==> src/rtl/connect4_pkg.sv <==
// Shared types and geometry for the connect-four board datapath.
// Holds board dimensions, FSM/player enums and the flat cell-index helper.
package connect4_pkg;

    localparam int ROWS = 8;
    localparam int COLS = 8;

    typedef enum logic [1:0] {
        IDLE  = 2'd0,
        FALL  = 2'd1,
        PLACE = 2'd2
    } state_t;

    typedef enum logic {
        RED   = 1'b0,
        GREEN = 1'b1
    } player_t;

    // Flat grid index of row r, 1-based column c.
    function automatic int idx(input int r, input int c);
        return r * COLS + (c - 1);
    endfunction

endpackage

==> src/rtl/token_dropper_if.sv <==
// Bundle between switch decoding, the token dropper and the display/win-checker.
// The master side drives column/drop; the slave side (the dropper) drives everything else.
interface token_dropper_if #(
    parameter int ROWS = connect4_pkg::ROWS,
    parameter int COLS = connect4_pkg::COLS
);
    logic [3:0]         column;
    logic               drop;
    logic [ROWS*COLS-1:0] red_grid;
    logic [ROWS*COLS-1:0] green_grid;
    logic               player;
    logic               busy;
    logic               falling_valid;
    logic [2:0]         falling_row;
    logic [3:0]         falling_col;
    logic               placed;
    logic [2:0]         placed_row;
    logic [3:0]         placed_col;
    logic               rejected;

    modport master (
        output column, drop,
        input  red_grid, green_grid, player, busy, falling_valid, falling_row,
               falling_col, placed, placed_row, placed_col, rejected
    );

    modport slave (
        input  column, drop,
        output red_grid, green_grid, player, busy, falling_valid, falling_row,
               falling_col, placed, placed_row, placed_col, rejected
    );
endinterface

==> src/rtl/token_dropper_lowest_empty_row.sv <==
// Finds the lowest empty row of one board column; row 0 has priority.
// full is raised when no row is empty, in which case row reads as 0.
module lowest_empty_row #(
    parameter int ROWS = connect4_pkg::ROWS
) (
    input  logic [ROWS-1:0] occ,
    output logic [2:0]      row,
    output logic            full
);
    // NOTE: every output gets a default before the loop, so no latch is inferred.
    always_comb begin
        row  = 3'd0;
        full = 1'b1;
        // Scan top-down so the last hit, the lowest empty row, wins.
        for (int r = ROWS - 1; r >= 0; r--) begin
            if (!occ[r]) begin
                row  = 3'(r);
                full = 1'b0;
            end
        end
    end
endmodule

==> src/rtl/token_dropper.sv <==
// Accepts a column drop, animates the falling token row by row, then commits it
// to the authoritative red/green occupancy grids and hands the move to the other player.
module token_dropper #(
    parameter int ROWS       = connect4_pkg::ROWS,
    parameter int COLS       = connect4_pkg::COLS,
    parameter int FALL_TICKS = 2
) (
    input  logic            clk,
    input  logic            reset,
    token_dropper_if.slave  bus
);
    import connect4_pkg::*;

    localparam int NCELL  = ROWS * COLS;
    localparam int TICK_W = $clog2(FALL_TICKS + 1);

    state_t             state_q, state_d;
    player_t            player_q, player_d;
    logic [NCELL-1:0]   red_q, red_d, green_q, green_d;
    logic [TICK_W-1:0]  tick_q, tick_d;
    logic [2:0]         target_q, target_d;
    logic [2:0]         falling_row_q, falling_row_d;
    logic [3:0]         falling_col_q, falling_col_d;
    logic [2:0]         placed_row_q, placed_row_d;
    logic [3:0]         placed_col_q, placed_col_d;
    logic               rejected_q, rejected_d;

    logic               col_ok;
    int                 sel;
    logic [ROWS-1:0]    occ;
    logic [2:0]         low_row;
    logic               col_full;

    assign col_ok = (bus.column != 4'd0) && (bus.column <= 4'(COLS));

    always_comb begin
        occ = '0;
        sel = col_ok ? int'(bus.column) - 1 : 0;
        for (int r = 0; r < ROWS; r++) begin
            occ[r] = red_q[r*COLS + sel] | green_q[r*COLS + sel];
        end
    end

    lowest_empty_row #(.ROWS(ROWS)) u_lowest (
        .occ  (occ),
        .row  (low_row),
        .full (col_full)
    );

    always_comb begin
        state_d       = state_q;
        player_d      = player_q;
        red_d         = red_q;
        green_d       = green_q;
        tick_d        = tick_q;
        target_d      = target_q;
        falling_row_d = falling_row_q;
        falling_col_d = falling_col_q;
        placed_row_d  = placed_row_q;
        placed_col_d  = placed_col_q;
        rejected_d    = 1'b0;

        unique case (state_q)
            IDLE: begin
                if (bus.drop) begin
                    if (!col_ok || col_full) begin
                        rejected_d = 1'b1;
                    end else begin
                        falling_col_d = bus.column;
                        target_d      = low_row;
                        falling_row_d = 3'(ROWS - 1);
                        tick_d        = '0;
                        state_d       = FALL;
                    end
                end
            end
            FALL: begin
                if (tick_q == TICK_W'(FALL_TICKS - 1)) begin
                    if (falling_row_q == target_q) begin
                        // Landing coordinates must already be valid during PLACE.
                        placed_row_d = target_q;
                        placed_col_d = falling_col_q;
                        state_d      = PLACE;
                    end else begin
                        falling_row_d = falling_row_q - 3'd1;
                        tick_d        = '0;
                    end
                end else begin
                    tick_d = tick_q + TICK_W'(1);
                end
            end
            PLACE: begin
                if (player_q == RED) begin
                    red_d[idx(int'(placed_row_q), int'(placed_col_q))] = 1'b1;
                end else begin
                    green_d[idx(int'(placed_row_q), int'(placed_col_q))] = 1'b1;
                end
                player_d = player_t'(~player_q);
                state_d  = IDLE;
            end
            default: state_d = IDLE;
        endcase
    end

    // NOTE: sequential state uses non-blocking assignments only, so every register samples pre-edge values.
    always_ff @(posedge clk) begin
        if (reset) begin
            state_q       <= IDLE;
            player_q      <= RED;
            red_q         <= '0;
            green_q       <= '0;
            tick_q        <= '0;
            target_q      <= '0;
            falling_row_q <= '0;
            falling_col_q <= '0;
            placed_row_q  <= '0;
            placed_col_q  <= '0;
            rejected_q    <= 1'b0;
        end else begin
            state_q       <= state_d;
            player_q      <= player_d;
            red_q         <= red_d;
            green_q       <= green_d;
            tick_q        <= tick_d;
            target_q      <= target_d;
            falling_row_q <= falling_row_d;
            falling_col_q <= falling_col_d;
            placed_row_q  <= placed_row_d;
            placed_col_q  <= placed_col_d;
            rejected_q    <= rejected_d;
        end
    end

    assign bus.red_grid      = red_q;
    assign bus.green_grid    = green_q;
    assign bus.player        = logic'(player_q);
    assign bus.busy          = (state_q != IDLE);
    assign bus.falling_valid = (state_q == FALL);
    assign bus.falling_row   = falling_row_q;
    assign bus.falling_col   = falling_col_q;
    assign bus.placed        = (state_q == PLACE);
    assign bus.placed_row    = placed_row_q;
    assign bus.placed_col    = placed_col_q;
    assign bus.rejected      = rejected_q;
endmodule

==> src/flat_wrapper.sv <==
// flat-port wrapper written by rule: the top's interface ports become plain ports
module token_dropper_flat import connect4_pkg::*;
#(
    parameter int ROWS       = connect4_pkg::ROWS,
    parameter int COLS       = connect4_pkg::COLS,
    parameter int FALL_TICKS = 2
)
  (clk, reset, bus_column, bus_drop, bus_red_grid, bus_green_grid, bus_player, bus_busy, bus_falling_valid, bus_falling_row, bus_falling_col, bus_placed, bus_placed_row, bus_placed_col, bus_rejected);
  token_dropper_if #(.ROWS(ROWS), .COLS(COLS)) bus_i ();
  input  logic clk;
  input  logic reset;
  input wire logic [$bits(bus_i.column)-1:0] bus_column;
  input wire logic [$bits(bus_i.drop)-1:0] bus_drop;
  output wire logic [$bits(bus_i.red_grid)-1:0] bus_red_grid;
  output wire logic [$bits(bus_i.green_grid)-1:0] bus_green_grid;
  output wire logic [$bits(bus_i.player)-1:0] bus_player;
  output wire logic [$bits(bus_i.busy)-1:0] bus_busy;
  output wire logic [$bits(bus_i.falling_valid)-1:0] bus_falling_valid;
  output wire logic [$bits(bus_i.falling_row)-1:0] bus_falling_row;
  output wire logic [$bits(bus_i.falling_col)-1:0] bus_falling_col;
  output wire logic [$bits(bus_i.placed)-1:0] bus_placed;
  output wire logic [$bits(bus_i.placed_row)-1:0] bus_placed_row;
  output wire logic [$bits(bus_i.placed_col)-1:0] bus_placed_col;
  output wire logic [$bits(bus_i.rejected)-1:0] bus_rejected;
  assign bus_i.column = bus_column;
  assign bus_i.drop = bus_drop;
  assign bus_red_grid = bus_i.red_grid;
  assign bus_green_grid = bus_i.green_grid;
  assign bus_player = bus_i.player;
  assign bus_busy = bus_i.busy;
  assign bus_falling_valid = bus_i.falling_valid;
  assign bus_falling_row = bus_i.falling_row;
  assign bus_falling_col = bus_i.falling_col;
  assign bus_placed = bus_i.placed;
  assign bus_placed_row = bus_i.placed_row;
  assign bus_placed_col = bus_i.placed_col;
  assign bus_rejected = bus_i.rejected;
  token_dropper #(.ROWS(ROWS), .COLS(COLS), .FALL_TICKS(FALL_TICKS)) u_core (.clk(clk), .reset(reset), .bus(bus_i));
endmodule
==> config.mk <==
export PLATFORM = ihp-sg13g2
export DESIGN_NAME = token_dropper_flat
export DESIGN_NICKNAME = d
export VERILOG_FILES = /design/src/rtl/connect4_pkg.sv /design/src/rtl/token_dropper_if.sv /design/src/rtl/token_dropper_lowest_empty_row.sv /design/src/rtl/token_dropper.sv /design/src/flat_wrapper.sv
export SDC_FILE = /design/constraint.sdc
export NUM_CORES = 1
export LEC_CHECK = 0
export ABC_CLOCK_PERIOD_IN_PS = 5100
export BUFFER_PORTS_ARGS = -buffer_cell sg13g2_buf_4
export CAP_MARGIN = 20
export CORE_ASPECT_RATIO = 1.4
export CORE_MARGIN = 25
export CORE_UTILIZATION = 50
export CTS_CLUSTER_DIAMETER = 80
export DETAILED_ROUTE_END_ITERATION = 10
export PLACE_DENSITY = 0.83
export SYNTH_ARGS = -nofsm -noshare
export SYNTH_HDL_FRONTEND = slang
export SYNTH_SLANG_ARGS = --single-unit
export TNS_END_PERCENT = 30
==> constraint.sdc <==
create_clock -name clk -period 5.1 [get_ports clk]
set_input_delay 0.765 -clock clk [delete_from_list [all_inputs] [get_ports clk]]
set_output_delay 0.765 -clock clk [all_outputs]
set_load 0.01 [all_outputs]
==> metrics.csv, run 1 <==
metric;value;unit
power.leakage;655;nW
finish.instance_area;18400;sq um
insertion_delay;0.37;ns
layout.nets;1189;
final_layout_size_suffix_gt1_share;18.2;%
dieArea;46800;sq um
drv_fanout;1;
ys.flop_type;dfrbpq_1;
min_path_type;register to register;
synthTopCellsByArea;dfrbpq_1 (54%), a21oi_1 (10%), nor2_1 (9.0%);
worstMarginPinSlew;0.719;ns
grt_pass1_wl;54.2;mm
post-route-drc-count;0;
io_buffers;153;
outcome;complete, but fails checks;
nFillCells;1288;
fp.dieW;190;microns
setup_viol;0;
p_switching;0.491;mW
grt_pass1_vias;7081;
wirelength;36.7;mm
fmax;0.361;GHz
reg2reg_depth;7;
vdd_ir_drop_max;1.59;mV
yosysWarnings;1;
cts_tree;done;
routedWlPerCell;30.9;microns
rows;51;
antennaDiodeCount;0;
grt_max_degree;17;
cts.sinks;151;
antenna_found_initial;0;
total_power;3.08;mW
fin_skew;0.0122;ns
synth.distinct_cells;36;
netlist_area;13700;sq um
synth_cells;830;
clockRootBuffer;buf_8;
overflow;0;
fin_crit;2.77;ns
grt_usage;10.4;%
cap_violations;0;
cts_setup_buffers;0;
p_comb_share;3.6;%
syn2layout_area_growth;34.1;%
drt_iter0_markers;672;
setup_tns;0;ns
start_kind;input pin;
cp_max_fo;8;
yosysMostFrequentCell;nor2_1;
synth_top_area_share;53.9;%
cts_hold_buf;0;
rsz0062_at_grt;false;
relSlewSlack;71.3;%
seq_power_share;52.5;%
cts_max_level;5;
required;5.33;ns
min_path_cells;2;
worst-setup-path-type;input pin to register;
synth_common_cells;nor2_1 (170), a21oi_1 (154), dfrbpq_1 (151);
maxSlewViolCount;0;
crit_arrival;3.00;ns
initial_core_util;51.2;%
p_int;2.59;mW
core_area;26800;sq um
finalCritPeriodShare;54.3;%
die_y;246;microns
powerDensity;167;nW/um^2
cts_max_path_buffers;3;
yosysTopAreaCell;dfrbpq_1;
taps;0;
numCtsBuffers;49;
vias;7270;
hold_viol_final;0;
cp-end-kind;register;
path_clk_slew;0.03;ns
final_antenna_net_count;0;
avgSynthCellArea;16.5;sq um
gp_congestion;0.553;
violations;max-fanout violations;
ys_seq_elements;151;
switching_share;16.0;%
cts_resized;0;
num_io_pins;154;
drtPass1Iterations;5;
ys_seq_area_share;53.9;%
viasPerCell;6.11;
p_clk_share;43.8;%
dp_hpwl;29.1;mm
place_area;16900;sq um
-- registers in the layout, summed over array words and instances (netlist names) --
signal                  count
u_core.tick_q               2
u_core.target_q             3
u_core.bus.rejected         1
u_core.bus.red_grid        64
u_core.state_q              2
u_core.bus.falling_col      4
u_core.bus.placed_row       3
u_core.bus.green_grid      64
u_core.bus.player           1
u_core.bus.placed_col       4
u_core.bus.falling_row      3
-- area by class of cell --
cell class	count	area [sq um]	share of cell area, %
Tie cell	151	1100	5.95
Timing Repair Buffer	216	2680	14.5
Clock buffer	49	1500	8.17
Sequential cell	151	7400	40.2
Inverter	10	56.2	0.306
Multi-Input combinational cell	603	5630	30.6
Clock inverter	9	49.0	0.266
-- worst max-delay path: stages --
cell,delay [ns]
buf_4,0.08
buf_1,0.14
nor3_1,0.50
buf_1,0.24
o21ai_1,0.11
nand4_1,0.07
and3_1,0.14
nand3b_1,0.15
a221oi_1,0.29
a21oi_2,0.13
buf_1,0.18
o21ai_1,0.13
a221oi_1,0.08
-- layout by cell type, fill, tap and decap left out, types with 12 or more instances in the layout --
cell type / synthesis / layout
a21oi_1: 154 / 154
nor2b_1: 19 / 19
nand2_1: 23 / 23
a22oi_1: 19 / 19
tiehi: 1 / 151
or2_1: 14 / 14
inv_1: 9 / 18
dfrbpq_1: 151 / 151
buf_1: 49 / 63
nor3_1: 18 / 18
a221oi_1: 14 / 14
nor2_1: 170 / 170
buf_8: 9 / 33
buf_16: 0 / 16
buf_4: 2 / 153
o21ai_1: 47 / 47
mux2_1: 12 / 12
nand2b_1: 27 / 27
a21o_1: 12 / 12
-- stage by stage --
step           worst slack, ns  hold WS, ns  std cells  utilization [%]
6_report                  2.33        0.299       1189             68.6
5_1_grt                   2.25        0.311       1189             68.6
4_1_cts                   2.43        0.297       1189             68.6
2_1_floorplan             2.82        0.268        980                -
3_3_place_gp              2.15        0.282       1131             62.8
3_5_place_dp              2.06        0.289       1131             62.8
-- power by group through the flow --
stage	sequential, mW	clock, mW	combinational (mW)
floorplan	1.63	0	0.0841
global placement	1.63	0	0.104
detailed placement	1.63	0	0.106
CTS	1.62	1.35	0.107
global route	1.62	1.41	0.122
finish	1.62	1.35	0.111
-- logic make-up after synthesis --
family | after synthesis | synth area share (%)
other | 1 | 0.0529
buffers and inverters | 75 | 5.09
DFF | 151 | 53.9
xor gates and xnor gates | 5 | 0.529
muxes | 12 | 1.59
and+or+nand+nor | 337 | 21.2
AOI/OAI and AO/OA | 249 | 17.7
-- routing by layer --
metal / wire (microns) / track usage, % / vias to the layer above / part of all wire, %
Metal5: 2 / 0 / - / 0.0055
Metal4: 2520 / 0.968 / 2 / 6.9
Metal3: 15200 / 15.0 / 339 / 41
Metal2: 19000 / 27.0 / 3372 / 52
Metal1: - / - / 3557 / -
-- final timing paths --
kind                                   from                         to  slack, ns
setup reg to reg   u_core.bus.placed_col[2]    u_core.bus.red_grid[16]       2.93
hold reg to reg   u_core.bus.green_grid[48]  u_core.bus.green_grid[48]       0.30
hold / removal    u_core.bus.green_grid[48]  u_core.bus.green_grid[48]       0.30
setup / recovery              bus_column[0]  u_core.bus.falling_row[1]       2.33
Power figures use the tool's default switching activity.
==> run 2, diff against run 1 <==
--- a/config.mk
+++ b/config.mk
@@ -5,7 +5,7 @@
 export SDC_FILE = /design/constraint.sdc
 export NUM_CORES = 1
 export LEC_CHECK = 0
-export ABC_CLOCK_PERIOD_IN_PS = 5100
+export ABC_CLOCK_PERIOD_IN_PS = 2640
 export BUFFER_PORTS_ARGS = -buffer_cell sg13g2_buf_4
 export CAP_MARGIN = 20
 export CORE_ASPECT_RATIO = 1.4
==> constraint.sdc (replaced) <==
create_clock -name clk -period 2.64 [get_ports clk]
set_input_delay 0.396 -clock clk [delete_from_list [all_inputs] [get_ports clk]]
set_output_delay 0.396 -clock clk [all_outputs]
set_load 0.01 [all_outputs]
==> run 2 against run 1 <==
  * The flow still finishes with violations (max-fanout violations)
  * Non-clock buffer count increased by 7
  * Utilization rose by 0.24 points
  * Count of clock-buffer cells in the layout unchanged
  * Sequential cell count unchanged
  * Clock power is 93% higher
  * Setup slack got worse by 1.9 ns
  * Via count rose by 0.11%
  * Sequential share of layout area fell by 0.14 points
  * Cell count increased by 0.59%
  * Total power is 93% higher
  * Die area did not move
  * Worst hold slack got worse by 0.13 ns
  * Critical endpoint unchanged
==> metrics.csv, run 2 (synthesis results as in run 1) <==
metric;value;unit;change
outcome;complete, but fails checks;;
violations;max-fanout violations;;
crit_arrival;2.44;ns;-0.56 ns
cts.sinks;151;;unchanged
final_layout_size_suffix_gt1_share;18.4;%;+0.23 points
overflow;0;;unchanged
worst-setup-path-type;input pin to register;;
fin_crit;2.20;ns;
grt_pass1_vias;7078;;-0.042%
io_buffers;153;;unchanged
path_cells;buf_4, buf_2, o21ai_1, and3_1, buf_1, o21ai_1, a22oi_1, nand3b_1, a21oi_1, a21oi_2, buf_1, o21ai_1, a221oi_1;;
metal2Wirelength;18.9;mm;-0.44%
stdcell_count;1196;;+0.59%
vias;7278;;+0.11%
grt_max_degree;17;;unchanged
worstReg2RegStart;u_core.bus.placed_col[2];;
power.leakage;655;nW;-0.11%
vdd_ir_drop_max;9.80;mV;+520%
cap_violations;0;;unchanged
cts_max_path_buffers;3;;unchanged
relSlewSlack;71.6;%;+0.27 points
antenna_found_initial;0;;unchanged
die_y;246;microns;unchanged
routedWlPerCell;30.7;microns;-0.60%
finalCritPeriodShare;83.4;%;
cp_max_fo;8;;unchanged
worstMarginPinSlew;0.712;ns;-0.00683 ns
syn2layout_area_growth;34.5;%;
rows;51;;unchanged
wirelength;36.7;mm;about the same
dieArea;46800;sq um;unchanged
cts_tree;done;;
post-route-drc-count;0;;unchanged
grt_usage;10.5;%;+0.11 points
drv_fanout;1;;unchanged
dp.cells;1138;;+0.62%
core_area;26800;sq um;unchanged
rr_endpoint;u_core.bus.red_grid[47];;
antennaDiodeCount;0;;unchanged
dp_hpwl;29.0;mm;-0.44%
setup_tns;0;ns;unchanged
mostFrequentLayoutCell;nor2_1;;
crit_path_frequent_cell;o21ai_1;;
highest_layer;Metal5;;
cts_hold_buf;0;;unchanged
layout.nets;1196;;+0.59%
drt_iter0_markers;551;;-18%
viasPerCell;6.09;;-0.48%
endpoint;u_core.bus.falling_row[1];;
reg2reg_depth;8;;+1
cts_resized;0;;unchanged
powerDensity;322;nW/um^2;+93%
maxSlewViolCount;0;;unchanged
initial_core_util;51.2;%;unchanged
cts_max_level;5;;unchanged
setup_viol;0;;unchanged
wl_metal3;15.2;mm;-0.26%
cts_setup_buffers;0;;unchanged
final_cell_mix;nor2_1 (170), a21oi_1 (154), buf_4 (154);;
final_antenna_net_count;0;;unchanged
fin_skew;0.0125;ns;+0.000318 ns
taps;0;;unchanged
cp-startpoint;bus_column[2];;
cpPeakStageDelay;0.32;ns;-0.18 ns
fmax;0.454;GHz;
numCtsBuffers;49;;unchanged
num_io_pins;154;;unchanged
crit_slowest_cell;and3_1;;
min_path_type;input pin to register;;
required;2.88;ns;-2.45 ns
start_kind;input pin;;
drtPass1Iterations;5;;unchanged
fp.dieW;190;microns;unchanged
r2r_slack;0.65;ns;-2.28 ns
rsz0062_at_grt;false;;
cp-end-kind;register;;
grt_pass1_wl;54.9;mm;+1.4%
path_clk_slew;0.03;ns;about the same
clockRootBuffer;buf_8;;
hold_viol_final;0;;unchanged
routed-wl-metal4;2.51;mm;-0.24%
gp_congestion;0.542;;-2.0%
insertion_delay;0.37;ns;about the same
## run 2: power by group
part | switching (mW) | internal [mW]
sequential | 0.00910 | 3.11
combinational | 0.141 | 0.0772
clock | 0.804 | 1.81
total | 0.954 | 5.00
## run 2: routing by layer
| metal | global-route usage [%] | vias up |
|---|---|---|
| Metal1 | - | 3571 |
| Metal2 | 27.2 | 3345 |
| Metal3 | 15.0 | 348 |
| Metal4 | 1.15 | 14 |
| Metal5 | 0.105 | - |
## run 2: area by class of cell
cell class / count / area, sq um
inverters: 10 / 56.2
flip-flops and latches: 151 / 7400
multi-input cells: 603 / 5630
clock inverters: 9 / 49.0
repair buffers: 223 / 2740
fillers: 1268 / 8360
tie cells: 151 / 1100
clock buffers: 49 / 1500
## run 2: critical path: cells and delay by family
| kind | cells | cell delay (ns) |
|---|---|---|
| AND/OR/NAND/NOR | 2 | 0.48 |
| buffers and inverters | 4 | 0.59 |
| AO/OA/AOI/OAI | 7 | 0.98 |
## run 2: worst min path at each step
stage	startpoint	slack (ns)	depth (start not counted)	endpoint
after floorplan	u_core.tick_q[1]	0.27	2	u_core.tick_q[1]
after global placement	u_core.tick_q[1]	0.28	2	u_core.tick_q[1]
after detailed placement	u_core.bus.green_grid[61]	0.29	2	u_core.bus.green_grid[61]
after CTS	reset	0.15	2	u_core.bus.placed_col[1]
after global routing	reset	0.11	2	u_core.bus.placed_col[1]
final	reset	0.17	2	u_core.bus.placed_col[1]
## run 2: stage by stage
stage	hold WS, ns	cell area, sq um	total power, mW	util, %	worst slack [ns]
after global routing	0.112	18500	6.10	68.8	0.306
after floorplan	0.268	14800	3.31	-	0.725
after global placement	0.283	16900	3.35	63.0	0.185
after CTS	0.153	18500	5.95	68.8	0.485
after detailed placement	0.290	16900	3.36	63.0	0.112
final	0.174	18500	5.95	68.8	0.438
==> run 3, diff against run 2 <==
--- a/config.mk
+++ b/config.mk
@@ -5,7 +5,7 @@
 export SDC_FILE = /design/constraint.sdc
 export NUM_CORES = 1
 export LEC_CHECK = 0
-export ABC_CLOCK_PERIOD_IN_PS = 2640
+export ABC_CLOCK_PERIOD_IN_PS = 2200
 export BUFFER_PORTS_ARGS = -buffer_cell sg13g2_buf_4
 export CAP_MARGIN = 20
 export CORE_ASPECT_RATIO = 1.4
==> constraint.sdc (replaced) <==
create_clock -name clk -period 2.2 [get_ports clk]
set_input_delay 0.33 -clock clk [delete_from_list [all_inputs] [get_ports clk]]
set_output_delay 0.33 -clock clk [all_outputs]
set_load 0.01 [all_outputs]
==> run 3 against run 2 <==
  * The run still ends with max-fanout violations unresolved
  * Register-to-register slack got worse by 0.34 ns
  * Sequential power increased by 20%
  * Routed wire length up 1.7%
==> metrics.csv, run 3 (synthesis results as in run 1) <==
metric;value;unit;change
wirelength;37.3;mm;+1.7%
post-route-drc-count;0;;unchanged
hold_viol_final;0;;unchanged
endpoint;u_core.bus.red_grid[17];;
cts_max_level;5;;unchanged
r2r_slack;0.31;ns;-0.34 ns
cts_setup_buffers;0;;unchanged
drt_iter0_markers;636;;+15%
vdd_ir_drop_max;23.3;mV;+140%
grt_pass1_vias;7220;;+2.0%
worstMarginPinSlew;0.701;ns;-0.0112 ns
routedWlPerCell;30.7;microns;about the same
cts_resized;0;;unchanged
final_layout_size_suffix_gt1_share;18.2;%;-0.15 points
start_kind;register;;
path_buf_inv;0;;-4
path_clk_slew;0.03;ns;about the same
grt_max_degree;17;;unchanged
worst_slack;0.311;ns;-0.127 ns
place_area;17100;sq um;+0.98%
fin_crit;1.89;ns;
antennaDiodeCount;0;;unchanged
grt_usage;10.6;%;+0.098 points
crit_cells;7;;-6
mostFrequentLayoutCell;nor2_1;;
outcome;complete, but fails checks;;
finalCritPeriodShare;85.9;%;
rsz0062_at_grt;false;;
cts_max_path_buffers;3;;unchanged
cp-end-kind;register;;
worst-setup-path-type;register to register;;
cpLargestDelayFamily;simple AND/OR/NAND/NOR gates;;
relSlewSlack;72.1;%;+0.45 points
dieArea;46800;sq um;unchanged
dp_hpwl;29.2;mm;+0.83%
cts_tree;done;;
final_antenna_net_count;0;;unchanged
maxSlewViolCount;0;;unchanged
crit_slowest_cell;nor3_1;;
grt_pass1_wl;55.4;mm;+0.90%
cp_max_fo;8;;unchanged
cts_hold_buf;0;;unchanged
gp_congestion;0.539;;-0.48%
dp_slack;0.0165;ns;-0.0959 ns
final_util;69.5;%;+0.62 points
cts.sinks;151;;unchanged
setup_viol;0;;unchanged
fin_skew;0.0117;ns;-0.000784 ns
setup_tns;0;ns;unchanged
crit_path_frequent_cell;nor2_1;;
crit_arrival;2.13;ns;-0.31 ns
total_power;7.16;mW;+20%
insertion_delay;0.37;ns;about the same
cp-startpoint;u_core.bus.placed_col[2];;
fin_hold_ws;0.128;ns;-0.0459 ns
stdcell_count;1217;;+1.8%
cap_violations;0;;unchanged
fmax;0.529;GHz;
dp.cells;1159;;+1.8%
viasPerCell;6.14;;+0.91%
num_io_pins;154;;unchanged
powerDensity;384;nW/um^2;+19%
core_area;26800;sq um;unchanged
initial_core_util;51.2;%;unchanged
min_path_cells;2;;unchanged
required;2.44;ns;-0.44 ns
power.leakage;643;nW;-1.8%
finish.instance_area;18600;sq um;+0.89%
antenna_found_initial;0;;unchanged
final_cell_mix;nor2_1 (170), a21oi_1 (154), buf_4 (153);;
fp.dieW;190;microns;unchanged
die_y;246;microns;unchanged
drv_fanout;1;;unchanged
worstReg2RegStart;u_core.bus.placed_col[2];;
clockRootBuffer;buf_8;;
rr_endpoint;u_core.bus.red_grid[17];;
io_buffers;153;;unchanged
path_cells;or3_1, and2_1, nor2_1, a22oi_1, nor3_1, a21oi_1, nor2_1;;
syn2layout_area_growth;35.7;%;
overflow;0;;unchanged
vias;7473;;+2.7%
layout.nets;1217;;+1.8%
min_path_type;input pin to register;;
taps;0;;unchanged
reg2reg_depth;7;;-1
drtPass1Iterations;5;;unchanged
numCtsBuffers;49;;unchanged
violations;max-fanout violations;;
cpPeakStageDelay;0.51;ns;+0.19 ns
rows;51;;unchanged
[run 3: worst register-to-register path, stage delays in order, from the launching register on]
cell,delay [ns]
dfrbpq_1,0.24
or3_1,0.25
and2_1,0.13
nor2_1,0.14
a22oi_1,0.22
nor3_1,0.51
a21oi_1,0.17
nor2_1,0.10
[run 3: area by class of cell]
cell class | count | area (sq um)
Inverter | 10 | 56.2
Timing Repair Buffer | 244 | 2910
Fill cell | 1283 | 8200
Multi-Input combinational cell | 603 | 5630
Clock buffer | 49 | 1500
Clock inverter | 9 | 49.0
Sequential cell | 151 | 7400
Tie cell | 151 | 1100
[run 3: report_power, final]
| group | total, mW | internal, mW | switching [mW] |
|---|---|---|---|
| Clock | 3.14 | 2.17 | 0.969 |
| Combinational | 0.275 | 0.0995 | 0.175 |
| Sequential | 3.75 | 3.74 | 0.0110 |
[run 3: per-layer routing]
metal / track usage (%) / vias to the layer above / wire [microns]
Metal5: 0 / - / 45
Metal4: 1.33 / 12 / 3090
Metal3: 15.4 / 364 / 15400
Metal2: 27.0 / 3467 / 18800
Metal1: - / 3630 / -
[run 3: how the worst min path moves through the flow]
stage | endpoint | start | slack (ns)
after global routing | u_core.bus.rejected | bus_drop | 0.10
after CTS | u_core.bus.falling_row[1] | reset | 0.12
after detailed placement | u_core.bus.red_grid[8] | u_core.bus.red_grid[8] | 0.29
after floorplan | u_core.tick_q[1] | u_core.tick_q[1] | 0.27
after global placement | u_core.bus.green_grid[48] | u_core.bus.green_grid[48] | 0.29
final | u_core.bus.falling_row[1] | reset | 0.13
